==> config.mk <==
export PLATFORM = ihp-sg13g2
export DESIGN_NAME = uart_rx_fifo
export DESIGN_NICKNAME = d
export VERILOG_FILES = /design/src/rtl/uart_rx_fifo.sv
export SDC_FILE = /design/constraint.sdc
export NUM_CORES = 1
export LEC_CHECK = 0
export BUFFER_PORTS_ARGS = -buffer_cell sg13g2_buf_1
export CELL_PAD_IN_SITES_DETAIL_PLACEMENT = 1
export CELL_PAD_IN_SITES_GLOBAL_PLACEMENT = 2
export CORE_ASPECT_RATIO = 1.75
export CORE_MARGIN = 24
export CORE_UTILIZATION = 40
export CTS_CLUSTER_SIZE = 6
export DETAILED_ROUTE_END_ITERATION = 8
export HOLD_SLACK_MARGIN = 0.02
export MAX_ROUTING_LAYER = Metal4
export PLACE_DENSITY_LB_ADDON = 0.1
export SYNTH_ARGS = -nofsm -noshare
export SYNTH_HDL_FRONTEND = slang
export SYNTH_SLANG_ARGS = --single-unit
==> constraint.sdc <==
create_clock -name clk -period 2.66 [get_ports clk]
set_input_delay 0 -clock clk [delete_from_list [all_inputs] [get_ports clk]]
set_output_delay 0 -clock clk [all_outputs]
set_load 0.02 [all_outputs]
==> src/rtl/uart_rx_fifo.sv <==
`default_nettype none
// ============================================================================
// Module      : uart_rx_fifo
// Description : Receive-side character buffer placed directly after a UART
//               receiver. Each rising edge of rx_ready captures one rx_data
//               character into a DEPTH-entry FIFO. Characters are presented
//               first-word-fall-through with a valid/ack pop handshake.
//               Characters that arrive while the FIFO is full (and not being
//               popped in the same cycle) are dropped, flagged and counted.
// Ports       :
//   clk         in   1            system clock, posedge
//   rst         in   1            synchronous active-high reset
//   rx_data     in   DATA_WIDTH   character from receiver
//   rx_ready    in   1            receiver character-complete level
//   out_data    out  DATA_WIDTH   head-of-FIFO character (valid with out_valid)
//   out_valid   out  1            FIFO non-empty
//   out_ack     in   1            consumer pop, ignored while empty
//   count       out  CNT_W        occupancy, 0..DEPTH
//   overflow    out  1            sticky drop flag
//   clear_ovf   in   1            clears overflow and drop_count
//   drop_count  out  8            dropped characters, saturating at 255
// Revision    : 1.0 - initial release
// ============================================================================
module uart_rx_fifo #(
    parameter int DEPTH      = 16,
    parameter int DATA_WIDTH = 7
) (
    input  logic                        clk,
    input  logic                        rst,
    input  logic [DATA_WIDTH-1:0]       rx_data,
    input  logic                        rx_ready,
    output logic [DATA_WIDTH-1:0]       out_data,
    output logic                        out_valid,
    input  logic                        out_ack,
    output logic [$clog2(DEPTH):0]      count,
    output logic                        overflow,
    input  logic                        clear_ovf,
    output logic [7:0]                  drop_count
);

    localparam int c_PTR_W = $clog2(DEPTH);
    localparam int c_CNT_W = c_PTR_W + 1;

    localparam logic [c_CNT_W-1:0] c_FULL_CNT = c_CNT_W'(DEPTH);
    localparam logic [7:0]         c_DROP_MAX = 8'hFF;

    // ------------------------------------------------------------------------
    // State
    // ------------------------------------------------------------------------
    logic [DATA_WIDTH-1:0] mem [DEPTH];

    logic                  rx_ready_q;
    logic [c_PTR_W-1:0]    wr_ptr_q,     wr_ptr_d;
    logic [c_PTR_W-1:0]    rd_ptr_q,     rd_ptr_d;
    logic [c_CNT_W-1:0]    count_q,      count_d;
    logic                  overflow_q,   overflow_d;
    logic [7:0]            drop_count_q, drop_count_d;

    // ------------------------------------------------------------------------
    // Control decode
    // ------------------------------------------------------------------------
    logic w_push_req;
    logic w_full;
    logic w_pop;
    logic w_push;
    logic w_drop;

    // One request per rising edge of rx_ready; a long stop-bit level is a
    // single character.
    assign w_push_req = rx_ready & ~rx_ready_q;
    assign w_full     = (count_q == c_FULL_CNT);
    assign w_pop      = out_valid & out_ack;
    // A pop in the same cycle frees the slot, so a full FIFO still accepts.
    assign w_push     = w_push_req & (~w_full | w_pop);
    assign w_drop     = w_push_req & w_full & ~w_pop;

    // ------------------------------------------------------------------------
    // Next-state logic
    // ------------------------------------------------------------------------
    always_comb begin
        wr_ptr_d     = wr_ptr_q;
        rd_ptr_d     = rd_ptr_q;
        count_d      = count_q;
        overflow_d   = overflow_q;
        drop_count_d = drop_count_q;

        if (w_push) begin
            wr_ptr_d = wr_ptr_q + 1'b1;
        end
        if (w_pop) begin
            rd_ptr_d = rd_ptr_q + 1'b1;
        end

        case ({w_push, w_pop})
            2'b10:   count_d = count_q + 1'b1;
            2'b01:   count_d = count_q - 1'b1;
            default: count_d = count_q;
        endcase

        // A drop in the same cycle as clear_ovf wins: the clear empties the
        // history and the new drop is the first one counted afterwards.
        if (w_drop) begin
            overflow_d = 1'b1;
            if (clear_ovf) begin
                drop_count_d = 8'd1;
            end else if (drop_count_q != c_DROP_MAX) begin
                drop_count_d = drop_count_q + 8'd1;
            end
        end else if (clear_ovf) begin
            overflow_d   = 1'b0;
            drop_count_d = 8'd0;
        end
    end

    // ------------------------------------------------------------------------
    // Control registers
    // ------------------------------------------------------------------------
    always_ff @(posedge clk) begin
        if (rst) begin
            // Held high so a receiver already asserting rx_ready when reset
            // releases is not mistaken for a new character.
            rx_ready_q   <= 1'b1;
            wr_ptr_q     <= '0;
            rd_ptr_q     <= '0;
            count_q      <= '0;
            overflow_q   <= 1'b0;
            drop_count_q <= 8'd0;
        end else begin
            rx_ready_q   <= rx_ready;
            wr_ptr_q     <= wr_ptr_d;
            rd_ptr_q     <= rd_ptr_d;
            count_q      <= count_d;
            overflow_q   <= overflow_d;
            drop_count_q <= drop_count_d;
        end
    end

    // ------------------------------------------------------------------------
    // Storage (not reset). When full with a simultaneous pop, wr_ptr equals
    // rd_ptr; the head is read combinationally this cycle before the slot is
    // overwritten at the edge, so no data is lost.
    // ------------------------------------------------------------------------
    always_ff @(posedge clk) begin
        if (w_push && !rst) begin
            mem[wr_ptr_q] <= rx_data;
        end
    end

    // ------------------------------------------------------------------------
    // Outputs: all derived from registers only.
    // ------------------------------------------------------------------------
    assign out_data   = mem[rd_ptr_q];
    assign out_valid  = (count_q != '0);
    assign count      = count_q;
    assign overflow   = overflow_q;
    assign drop_count = drop_count_q;

endmodule
`default_nettype wire

==> impl_metrics.py, run 1 <==
metrics = {
    "status": {
        "status": "complete, but fails checks",
        "violations": "fanout limit",
    },
    "global_route": {
        "grt_max_degree": 17,
        "grt.overflow.total": 0,
        "grt.total_usage_pct": 8.43,
        "grt_pass1_vias": 4719,
        "grt_antenna_before_repair": 0,
        "grt_pass1_wl_um": 34800,
    },
    "logic_synthesis": {
        "syn-cell-area_um2": 12400,
        "avgSynthCellArea_um2": 24.8,
        "synth_top_cell_by_area": "dfrbpq_1",
        "synthTopCellsByArea": "dfrbpq_1 (55%), mux2_1 (17%), mux4_1 (8.6%), buf_8 (3.4%), nor2_1 (1.4%)",
        "synth_ff_type": "dfrbpq_1",
        "synth_seq_cells": 139,
        "ys_seq_area_share_pct": 54.8,
        "ys_types": 37,
        "yosysWarnings": 1,
        "syn_inst": 502,
        "yosysTopAreaCellShare_pct": 54.8,
    },
    "die": {
        "dieArea_um2": 51000,
        "start_util_pct": 40.6,
        "row_count": 61,
        "die_h_um": 281,
        "ios": 34,
        "tap_cells": 0,
        "coreArea_um2": 30700,
        "die_w_um": 181,
    },
    "drt": {
        "antenna_left": 0,
        "via_per_inst": 5.87,
        "routed_wl_um": 22400,
        "drc_errors": 0,
        "dr_total_vias": 4223,
        "drt_iter0_drc": 199,
        "post_drt_wl_per_cell_um": 31.1,
        "dr.pass1.iters": 4,
    },
    "final_layout": {
        "antenna_cells": 0,
        "layout.nets": 723,
        "drive_above_1_share_pct": 11.4,
        "final_cells": 720,
        "synthToLayoutAreaGrowth_pct": 19.4,
    },
    "placed_design": {
        "dp_hpwl_um": 17000,
        "dpl.cell_count": 649,
        "place.gp.congestion": 0.590,
        "port_buffers": 33,
    },
    "sta": {
        "period_needed_ns": 1.86,
        "fmax_mhz": 539,
        "grt_setup_unrepaired": "no",
        "hold_viol": 0,
        "maxSlewHeadroom_pct": 81.3,
        "drv_fanout": 1,
        "clock_skew_ns": 0.00802,
        "finalSetupViolCount": 0,
        "fin_crit_sh_pct": 69.7,
        "max_slew.worst_pin.slew_ns": 0.470,
        "final.setup.tns_ns": 0,
        "maxSlewViolCount": 0,
    },
    "setup_path": {
        "cp-end-kind": "primary output",
        "crit_top_cell": "buf_1",
        "crit_required_ns": 2.66,
        "path_max_fanout": 8,
        "slowest_stage": "dfrbpq_1",
        "critPathKind": "flip-flop to primary output",
        "cpPeakStageDelay_ns": 0.41,
        "worstPathCellList": "buf_1 -> buf_1 -> mux4_1 -> a22oi_1 -> nand2_1 -> buf_1",
        "cp.arrival_ns": 1.86,
        "startpoint_type": "flip-flop",
    },
    "clock_network": {
        "cts_root_buf": "buf_8",
        "cts-root-to-sink-buffers": 3,
        "cts_buffers": 49,
        "htree_levels": 5,
        "cts.clk_slew.worst_paths_ns": 0.03,
        "cts_tree": "done",
        "cts.sinks": 139,
        "insertion_delay_ns": 0.37,
        "cts_setup_buffers": 0,
    },
    "min_path": {
        "hp-class": "primary input to flip-flop",
    },
    "run": {
        "cap_violations": 0,
    },
    "power": {
        "ir_drop_v": 0.00503,
        "cellPowerDensity_nw_per_um2": 412,
        "leakage_nw": 1030,
    },
}
## worst paths after layout
path / end / slack (ns) / cells past startpoint / start
setup / recovery: out_data[3] / 0.80 / 6 / flip-flop
hold / removal: rx_ready_q$_SDFF_PP1_ / 0.20 / 3 / rx_ready
setup reg to reg: drop_count[6]$_SDFFE_PP0P_ / 1.26 / 6 / rx_ready_q$_SDFF_PP1_
hold reg to reg: overflow$_SDFFE_PP0P_ / 0.30 / 2 / overflow$_SDFFE_PP0P_
## layer usage
layer | routed length (um) | share of wire, % | vias to the layer above | GRT usage (%)
Metal5 | 0 | 0 | - | -
Metal4 | 217 | 0.97 | 0 | 0.0433
Metal3 | 8260 | 37 | 40 | 8.02
Metal2 | 13900 | 62 | 1959 | 17.3
Metal1 | - | - | 2224 | -
## synth_stat cells (all sizes together), types with 6 or more instances
| library cell | instances |
|---|---|
| a21oi | 9 |
| a22oi | 15 |
| and2 | 6 |
| buf | 53 |
| dfrbpq | 139 |
| inv | 6 |
| mux2 | 114 |
| mux4 | 28 |
| nand2 | 28 |
| nand3 | 7 |
| nor2 | 31 |
| nor2b | 8 |
| nor3 | 13 |
| xnor2 | 7 |
| xor2 | 6 |
## stage by stage
| step | total power, mW | utilization (%) | hold slack, ns | area (um^2) | setup WS (ns) |
|---|---|---|---|---|---|
| floorplan | 3.49 | - | 0.109 | 13400 | 1.44 |
| global placement | 3.55 | 42.7 | 0.207 | 13100 | 1.19 |
| detailed placement | 3.57 | 42.7 | 0.208 | 13100 | 1.14 |
| CTS | 6.16 | 48.4 | 0.174 | 14800 | 0.768 |
| global route | 6.33 | 48.4 | 0.180 | 14800 | 0.671 |
| finish | 6.12 | 48.4 | 0.195 | 14800 | 0.805 |
## sequential cells by signal (all words and copies together), names as in the netlist, named ones only
signal / flops
wr_ptr_q: 4
drop_count: 8
mem: 112
rx_ready_q: 1
rd_ptr_q: 4
count: 5
overflow: 1
## layout make-up
| type | instances | area (um^2) |
|---|---|---|
| fillers | 1897 | 15800 |
| flip-flops and latches | 139 | 6810 |
| multi-input cells | 303 | 4790 |
| clock buffers | 49 | 1500 |
| tie cells | 139 | 1010 |
| repair buffers | 73 | 630 |
| clock inverters | 11 | 59.9 |
| inverters | 6 | 32.7 |
## worst max-delay path, delay by kind of cell, from the launching register on
kind / cells / cell delay, ns
flops: 1 / 0.41
compound gates: 1 / 0.10
mux: 1 / 0.18
simple gates: 1 / 0.07
buf+inv: 3 / 0.73
## placed cells by master, fill, tap and decap left out, drive strengths merged
cell         Yosys  layout
and2             6       6
nor2b            8       8
mux2           114     114
tiehi            1     139
buf             53     111
nand3            7       7
nand2b           5       5
dlygate4sd3      0      11
or2              4       4
o21ai            5       5
a21oi            9       9
nand3b           1       1
mux4            28      28
inv              6      17
xor2             6       6
nand4            5       5
and4             2       2
nand2           28      28
xnor2            7       7
a22oi           15      15
nor3            13      13
dfrbpq         139     139
or4              2       2
nor4             4       4
and3             3       3
nor2            31      31
## cell families (layout without fill, tap and decap cells)
family / after synthesis / in the layout / synth area share (%)
compound gates: 29 / 29 / 2.33
xor+xnor: 13 / 13 / 1.52
buf+inv: 59 / 139 / 6.61
flops: 139 / 139 / 54.8
mux: 142 / 142 / 25.2
other cells: 1 / 139 / 0.0584
simple gates: 119 / 119 / 9.49
## where the power goes
group | total (mW) | switching [mW] | internal [mW]
Sequential | 3.02 | 0.0580 | 2.96
Combinational | 0.529 | 0.248 | 0.280
Clock | 2.56 | 0.771 | 1.79
## timing repair
item / in CTS / in global routing
endpoints found under the hold margin: 77 / 0
hold buffers: 11 / 0
gates resized for setup: 0 / 0
endpoints found under the setup margin: 0 / 0
(Power assumes the default switching activity.)
==> inputs of run 2 (changes only) <==
--- a/config.mk
+++ b/config.mk
@@ -5,12 +5,13 @@
 export SDC_FILE = /design/constraint.sdc
 export NUM_CORES = 1
 export LEC_CHECK = 0
+export ABC_AREA = 1
 export BUFFER_PORTS_ARGS = -buffer_cell sg13g2_buf_1
 export CELL_PAD_IN_SITES_DETAIL_PLACEMENT = 1
 export CELL_PAD_IN_SITES_GLOBAL_PLACEMENT = 2
 export CORE_ASPECT_RATIO = 1.75
 export CORE_MARGIN = 24
-export CORE_UTILIZATION = 40
+export CORE_UTILIZATION = 37
 export CTS_CLUSTER_SIZE = 6
 export DETAILED_ROUTE_END_ITERATION = 8
 export HOLD_SLACK_MARGIN = 0.02
==> constraint.sdc (replaced) <==
create_clock -name clk -period 1.52 [get_ports clk]
set_input_delay 0 -clock clk [delete_from_list [all_inputs] [get_ports clk]]
set_output_delay 0 -clock clk [all_outputs]
set_load 0.02 [all_outputs]
==> impl_metrics.py, run 2 <==
metrics = {
    "min_path": {
        "hp-class": "primary input to flip-flop",
    },
    "clock_network": {
        "cts_root_buf": "buf_8",
        "cts.clk_slew.worst_paths_ns": 0.03,
        "cts_tree": "done",
        "cts-root-to-sink-buffers": 3,
        "htree_levels": 5,
        "insertion_delay_ns": 0.37,
        "cts.sinks": 139,
        "cts_buffers": 49,
    },
    "logic_synthesis": {
        "avgSynthCellArea_um2": 15.6,
        "ys_seq_area_share_pct": 55.0,
        "synthSimpleGateAreaFrac_pct": 19.9,
        "synth_comb_area_leader": "simple AND/OR/NAND/NOR gates",
        "synth_seq_cells": 139,
        "synth_ff_type": "dfrbpq_1",
        "synth_xor_area_share_pct": 0.352,
        "synth_compound_area_share_pct": 16.9,
        "syn-cell-area_um2": 12400,
        "synth_commonest_cells": "o21ai_1 (167), nand2_1 (140), dfrbpq_1 (139), inv_1 (72), a21oi_1 (60)",
        "muxShareOfSynthArea_pct": 0,
        "ys_types": 24,
        "yosysWarnings": 1,
        "syn_inst": 791,
        "synthTopCellsByArea": "dfrbpq_1 (55%), o21ai_1 (12%), nand2_1 (8.2%), a21oi_1 (4.4%), nand3_1 (4.3%)",
        "yosysMostFrequentCell": "o21ai_1",
        "synth_top_cell_by_area": "dfrbpq_1",
        "yosysTopAreaCellShare_pct": 55.0,
    },
    "sta": {
        "clock_skew_ns": 0.0123,
        "maxSlewHeadroom_pct": 87.5,
        "maxSlewViolCount": 0,
        "period_needed_ns": 1.42,
        "finalSetupViolCount": 0,
        "fin_crit_sh_pct": 93.4,
        "drv_fanout": 1,
        "fmax_mhz": 704,
        "hold_viol": 0,
        "grt_setup_unrepaired": "yes",
        "max_slew.worst_pin.slew_ns": 0.314,
    },
    "die": {
        "coreArea_um2": 32900,
        "die_h_um": 290,
        "tap_cells": 0,
        "ios": 34,
        "die_w_um": 186,
        "dieArea_um2": 54000,
        "start_util_pct": 37.6,
        "row_count": 63,
    },
    "global_route": {
        "grt_pass1_vias": 6242,
        "grt.total_usage_pct": 9.87,
        "grt_pass1_wl_um": 43700,
        "grt_max_degree": 17,
        "grt_antenna_before_repair": 0,
        "grt.overflow.total": 0,
    },
    "final_layout": {
        "final_cell_mix": "o21ai_1 (167), nand2_1 (139), tiehi (139)",
        "layout.nets": 1083,
        "antenna_cells": 0,
        "drive_above_1_share_pct": 12.8,
        "top_register": "mem",
        "synthToLayoutAreaGrowth_pct": 27.8,
        "largest_reg_flops": 112,
        "layout_commonest_cell": "o21ai_1",
        "final_core_util_pct": 48.0,
    },
    "drt": {
        "post_drt_wl_per_cell_um": 26.1,
        "dr_total_vias": 5886,
        "antenna_left": 0,
        "routed_wl_um": 28200,
        "dr.pass1.iters": 4,
        "drc_errors": 0,
        "via_per_inst": 5.45,
        "drt_iter0_drc": 258,
    },
    "placed_design": {
        "place.gp.congestion": 0.589,
        "dp_hpwl_um": 21600,
        "port_buffers": 33,
    },
    "setup_path": {
        "crit_required_ns": 1.75,
        "path_max_fanout": 8,
        "cp.arrival_ns": 1.65,
        "cp-end-kind": "flip-flop",
        "startpoint_type": "flip-flop",
        "critPathKind": "flip-flop to flip-flop",
        "r2r_slack_ns": 0.10,
    },
    "power": {
        "cellPowerDensity_nw_per_um2": 714,
        "leakage_nw": 1050,
        "ir_drop_v": 0.00871,
        "p_total_mw": 11.3,
    },
    "run": {
        "cap_violations": 0,
    },
    "status": {
        "status": "complete, but fails checks",
        "violations": "fanout limit",
    },
}
[run 2: cell types whose count changed after synthesis, moves of 10 or more]
| cell | previous run | this run |
|---|---|---|
| buf_8 | 18 | 8 |
| a21oi_1 | 9 | 60 |
| a22oi_1 | 15 | 1 |
| mux2_1 | 114 | 0 |
| mux4_1 | 28 | 0 |
| buf_2 | 11 | 0 |
| nand2_2 | 13 | 25 |
| nand2b_1 | 4 | 26 |
| inv_1 | 6 | 72 |
| nand3_1 | 7 | 59 |
| nand2_1 | 15 | 140 |
| o21ai_1 | 5 | 167 |
[run 2: metrics by stage]
| step | hold slack, ns | instance area [um^2] | cells | TNS [ns] | setup WS, ns |
|---|---|---|---|---|---|
| after floorplan | 0.0968 | 13400 | 929 | 0 | 0.228 |
| after global placement | 0.178 | 13600 | 986 | 0 | 0.125 |
| after detailed placement | 0.187 | 13600 | 986 | 0 | 0.0800 |
| after CTS | 0.101 | 15500 | 1056 | -0.0148 | -0.00920 |
| after global routing | 0.123 | 15800 | 1080 | -0.140 | -0.0299 |
| final | 0.101 | 15800 | 1080 | 0 | 0.100 |
[run 2: metal layers]
metal / vias to the layer above / routed length [um] / GRT usage, %
Metal1: 3145 / - / -
Metal2: 2657 / 17400 / 19.8
Metal3: 84 / 10200 / 9.61
Metal4: 0 / 579 / 0.244
Metal5: - / 0 / -
[run 2: path summary, 6_finish.rpt]
check	start	to	depth (start not counted)
hold reg to reg	mem[15][0]$_DFFE_PP_	mem[15][0]$_DFFE_PP_	2
setup / recovery	count[2]$_SDFFE_PP0P_	mem[4][4]$_DFFE_PP_	9
setup reg to reg	count[2]$_SDFFE_PP0P_	mem[4][4]$_DFFE_PP_	9
hold / removal	rx_data[1]	mem[12][1]$_DFFE_PP_	4
[run 2: cells by family after synthesis]
logic type / count (synthesis)
AOI/OAI and AO/OA: 230
xor gates and xnor gates: 3
buffers and inverters: 122
DFF: 139
other: 1
and+or+nand+nor: 296
[run 2: worst max-delay path, cell delays in order, from the launching register on]
cell and delay (ns):
dfrbpq_1 0.23, nor2_1 0.09, nand3_1 0.08, nand2_2 0.08, inv_1 0.06, nand3_1 0.14
nor2_2 0.17, nand2_2 0.14, buf_1 0.18, o21ai_1 0.12
[run 2: final cells by class]
cell class	instances	area (um^2)
Clock buffer	49	1500
Clock inverter	11	59.9
Fill cell	2302	17100
Inverter	75	426
Multi-Input combinational cell	529	4620
Sequential cell	139	6810
Tie cell	139	1010
Timing Repair Buffer	138	1390
[run 2: report_power, final]
part	total (mW)	switching [mW]	internal [mW]
clock	4.50	1.36	3.14
combinational	1.49	0.932	0.556
sequential	5.30	0.106	5.19
total	11.3	2.40	8.88
[run 2: repair_timing]
action | 4_1_cts | 5_1_grt
pin swaps | 8 | 16
setup buffers | 0 | 24
hold buffers | 10 | 0
endpoints found under the setup margin | 7 | 47
resized for setup | 31 | 30
hold endpoints to repair | 36 | 0
==> inputs of run 3 (changes only) <==
--- a/config.mk
+++ b/config.mk
@@ -16,7 +16,7 @@
 export DETAILED_ROUTE_END_ITERATION = 8
 export HOLD_SLACK_MARGIN = 0.02
 export MAX_ROUTING_LAYER = Metal4
-export PLACE_DENSITY_LB_ADDON = 0.1
+export PLACE_DENSITY_LB_ADDON = 0.3
 export SYNTH_ARGS = -nofsm -noshare
 export SYNTH_HDL_FRONTEND = slang
 export SYNTH_SLANG_ARGS = --single-unit
==> impl_metrics.py, run 3 (synthesized netlist as in run 2, its figures left out) <==
metrics = {
    "status": {
        "violations": "fanout limit",
        "status": "complete, but fails checks",
    },
    "drt": {
        "dr_total_vias": 5907,
        "dr.pass1.iters": 4,
        "post_drt_wl_per_cell_um": 25.6,
        "antenna_left": 0,
        "drc_errors": 0,
        "drt_iter0_drc": 257,
        "routed_wl_um": 27700,
        "via_per_inst": 5.46,
    },
    "final_layout": {
        "final_core_util_pct": 48.9,
        "antenna_cells": 0,
        "multi_input_area_um2": 4650,
        "top_register": "mem",
        "drive_above_1_share_pct": 14.0,
        "largest_reg_flops": 112,
        "seq_area_um2": 6810,
        "stdcell_area_um2": 16100,
        "synthToLayoutAreaGrowth_pct": 30.0,
        "layout_commonest_cell": "o21ai_1",
        "final_cell_mix": "o21ai_1 (167), tiehi (139), dfrbpq_1 (137)",
        "fill_cells": 2296,
        "layout.nets": 1084,
        "final_cells": 1081,
    },
    "global_route": {
        "grt_pass1_vias": 6193,
        "grt_max_degree": 17,
        "grt.total_usage_pct": 9.72,
        "grt_pass1_wl_um": 42600,
        "grt.overflow.total": 0,
        "grt_antenna_before_repair": 0,
    },
    "sta": {
        "period_needed_ns": 1.48,
        "max_slew.worst_pin.slew_ns": 0.321,
        "maxSlewViolCount": 0,
        "finalSetupViolCount": 0,
        "maxSlewHeadroom_pct": 87.2,
        "fin_ws_ns": 0.0391,
        "fin_crit_sh_pct": 97.4,
        "fmax_mhz": 675,
        "drv_fanout": 1,
        "clock_skew_ns": 0.0115,
        "grt_setup_unrepaired": "yes",
        "hold_viol": 0,
    },
    "die": {
        "start_util_pct": 37.6,
        "die_w_um": 186,
        "row_count": 63,
        "die_h_um": 290,
        "ios": 34,
        "tap_cells": 0,
        "dieArea_um2": 54000,
        "coreArea_um2": 32900,
    },
    "clock_network": {
        "cts.sinks": 139,
        "htree_levels": 5,
        "cts_buffers": 49,
        "cts_tree": "done",
        "insertion_delay_ns": 0.37,
        "cts.clk_slew.worst_paths_ns": 0.03,
        "cts_root_buf": "buf_8",
        "cts-root-to-sink-buffers": 3,
    },
    "power": {
        "p_clk_share_pct": 39.3,
        "p_sw_share_pct": 21.5,
        "ir_drop_v": 0.00862,
        "seq_power_share_pct": 46.1,
        "p_total_mw": 11.5,
        "cellPowerDensity_nw_per_um2": 712,
        "power_frac_comb_pct": 14.6,
        "p_sw_mw": 2.46,
        "leakage_nw": 1040,
        "power.internal_mw": 8.99,
    },
    "placed_design": {
        "dp_hpwl_um": 21000,
        "postPlaceCellArea_um2": 13800,
        "place.gp.congestion": 0.579,
        "dpl.cell_count": 999,
        "port_buffers": 33,
        "post-place-ws_ns": 0.0792,
    },
    "setup_path": {
        "path_max_fanout": 8,
        "crit_required_ns": 1.52,
        "reg2reg_from": "count[1]$_SDFFE_PP0P_",
        "cpPeakStageDelay_ns": 0.23,
        "slowest_stage": "dfrbpq_2",
        "r2r_slack_ns": 0.15,
        "cp.arrival_ns": 1.48,
        "worstPathCellList": "inv_4 -> buf_4 -> o21ai_1 -> nand3_1 -> nand3_1 -> nand2_2 -> buf_8",
        "crit_top_cell": "nand3_1",
        "critPathKind": "flip-flop to primary output",
        "cp-end-kind": "primary output",
        "startpoint_type": "flip-flop",
    },
    "min_path": {
        "hp-class": "primary input to flip-flop",
        "hold_path.startpoint": "rx_ready",
    },
    "run": {
        "cap_violations": 0,
    },
}
-- run 3: per-stage QoR --
step,setup TNS (ns),hold WS (ns)
after global placement,0,0.177
after detailed placement,0,0.173
final,0,0.171
after global routing,-0.266,0.151
after floorplan,0,0.0968
after CTS,-0.00980,0.146
-- run 3: power groups by stage --
stage	clock network [mW]	logic [mW]	registers, mW
floorplan	0	0.924	5.31
global placement	0	1.45	5.31
detailed placement	0	1.45	5.31
CTS	4.56	1.53	5.28
global route	4.75	1.86	5.29
finish	4.50	1.68	5.28
-- run 3: worst max-delay path: cells and delay by family, from the launching register on --
kind            cells  cell delay, ns
compound gates      1            0.21
buf+inv             3            0.29
flops               1            0.23
simple gates        3            0.39
-- run 3: path summary, 6_finish.rpt --
| kind | to | cells after the start |
|---|---|---|
| max | out_data[4] | 7 |
| min | rx_ready_q$_SDFF_PP1_ | 3 |
| max reg2reg | mem[13][3]$_DFFE_PP_ | 10 |
| min reg2reg | rd_ptr_q[3]$_SDFFE_PP0P_ | 1 |
-- run 3: layer usage --
layer | routed length (um) | up-vias | GRT usage (%)
Metal4 | 1310 | 0 | 0
Metal5 | 0 | - | -
Metal2 | 16300 | 2657 | 19.8
Metal3 | 10100 | 100 | 9.41
Metal1 | - | 3150 | -
-- run 3: timing repair --
item / in CTS / in global routing
gates resized for setup: 46 / 30
setup buffers: 4 / 7
hold buffers: 11 / 0
pin swaps: 11 / 28
setup endpoints to repair: 7 / 46
endpoints found under the hold margin: 38 / 0
-- run 3: final cells by class --
cell class                 instances  area share, %
tie                              139           6.27
multi-input combinational        529           28.9
sequential                       139           42.3
inverter                          75           2.64
clock inverter                    11          0.372
clock buffer                      49           9.35
timing repair buffer             139           10.1
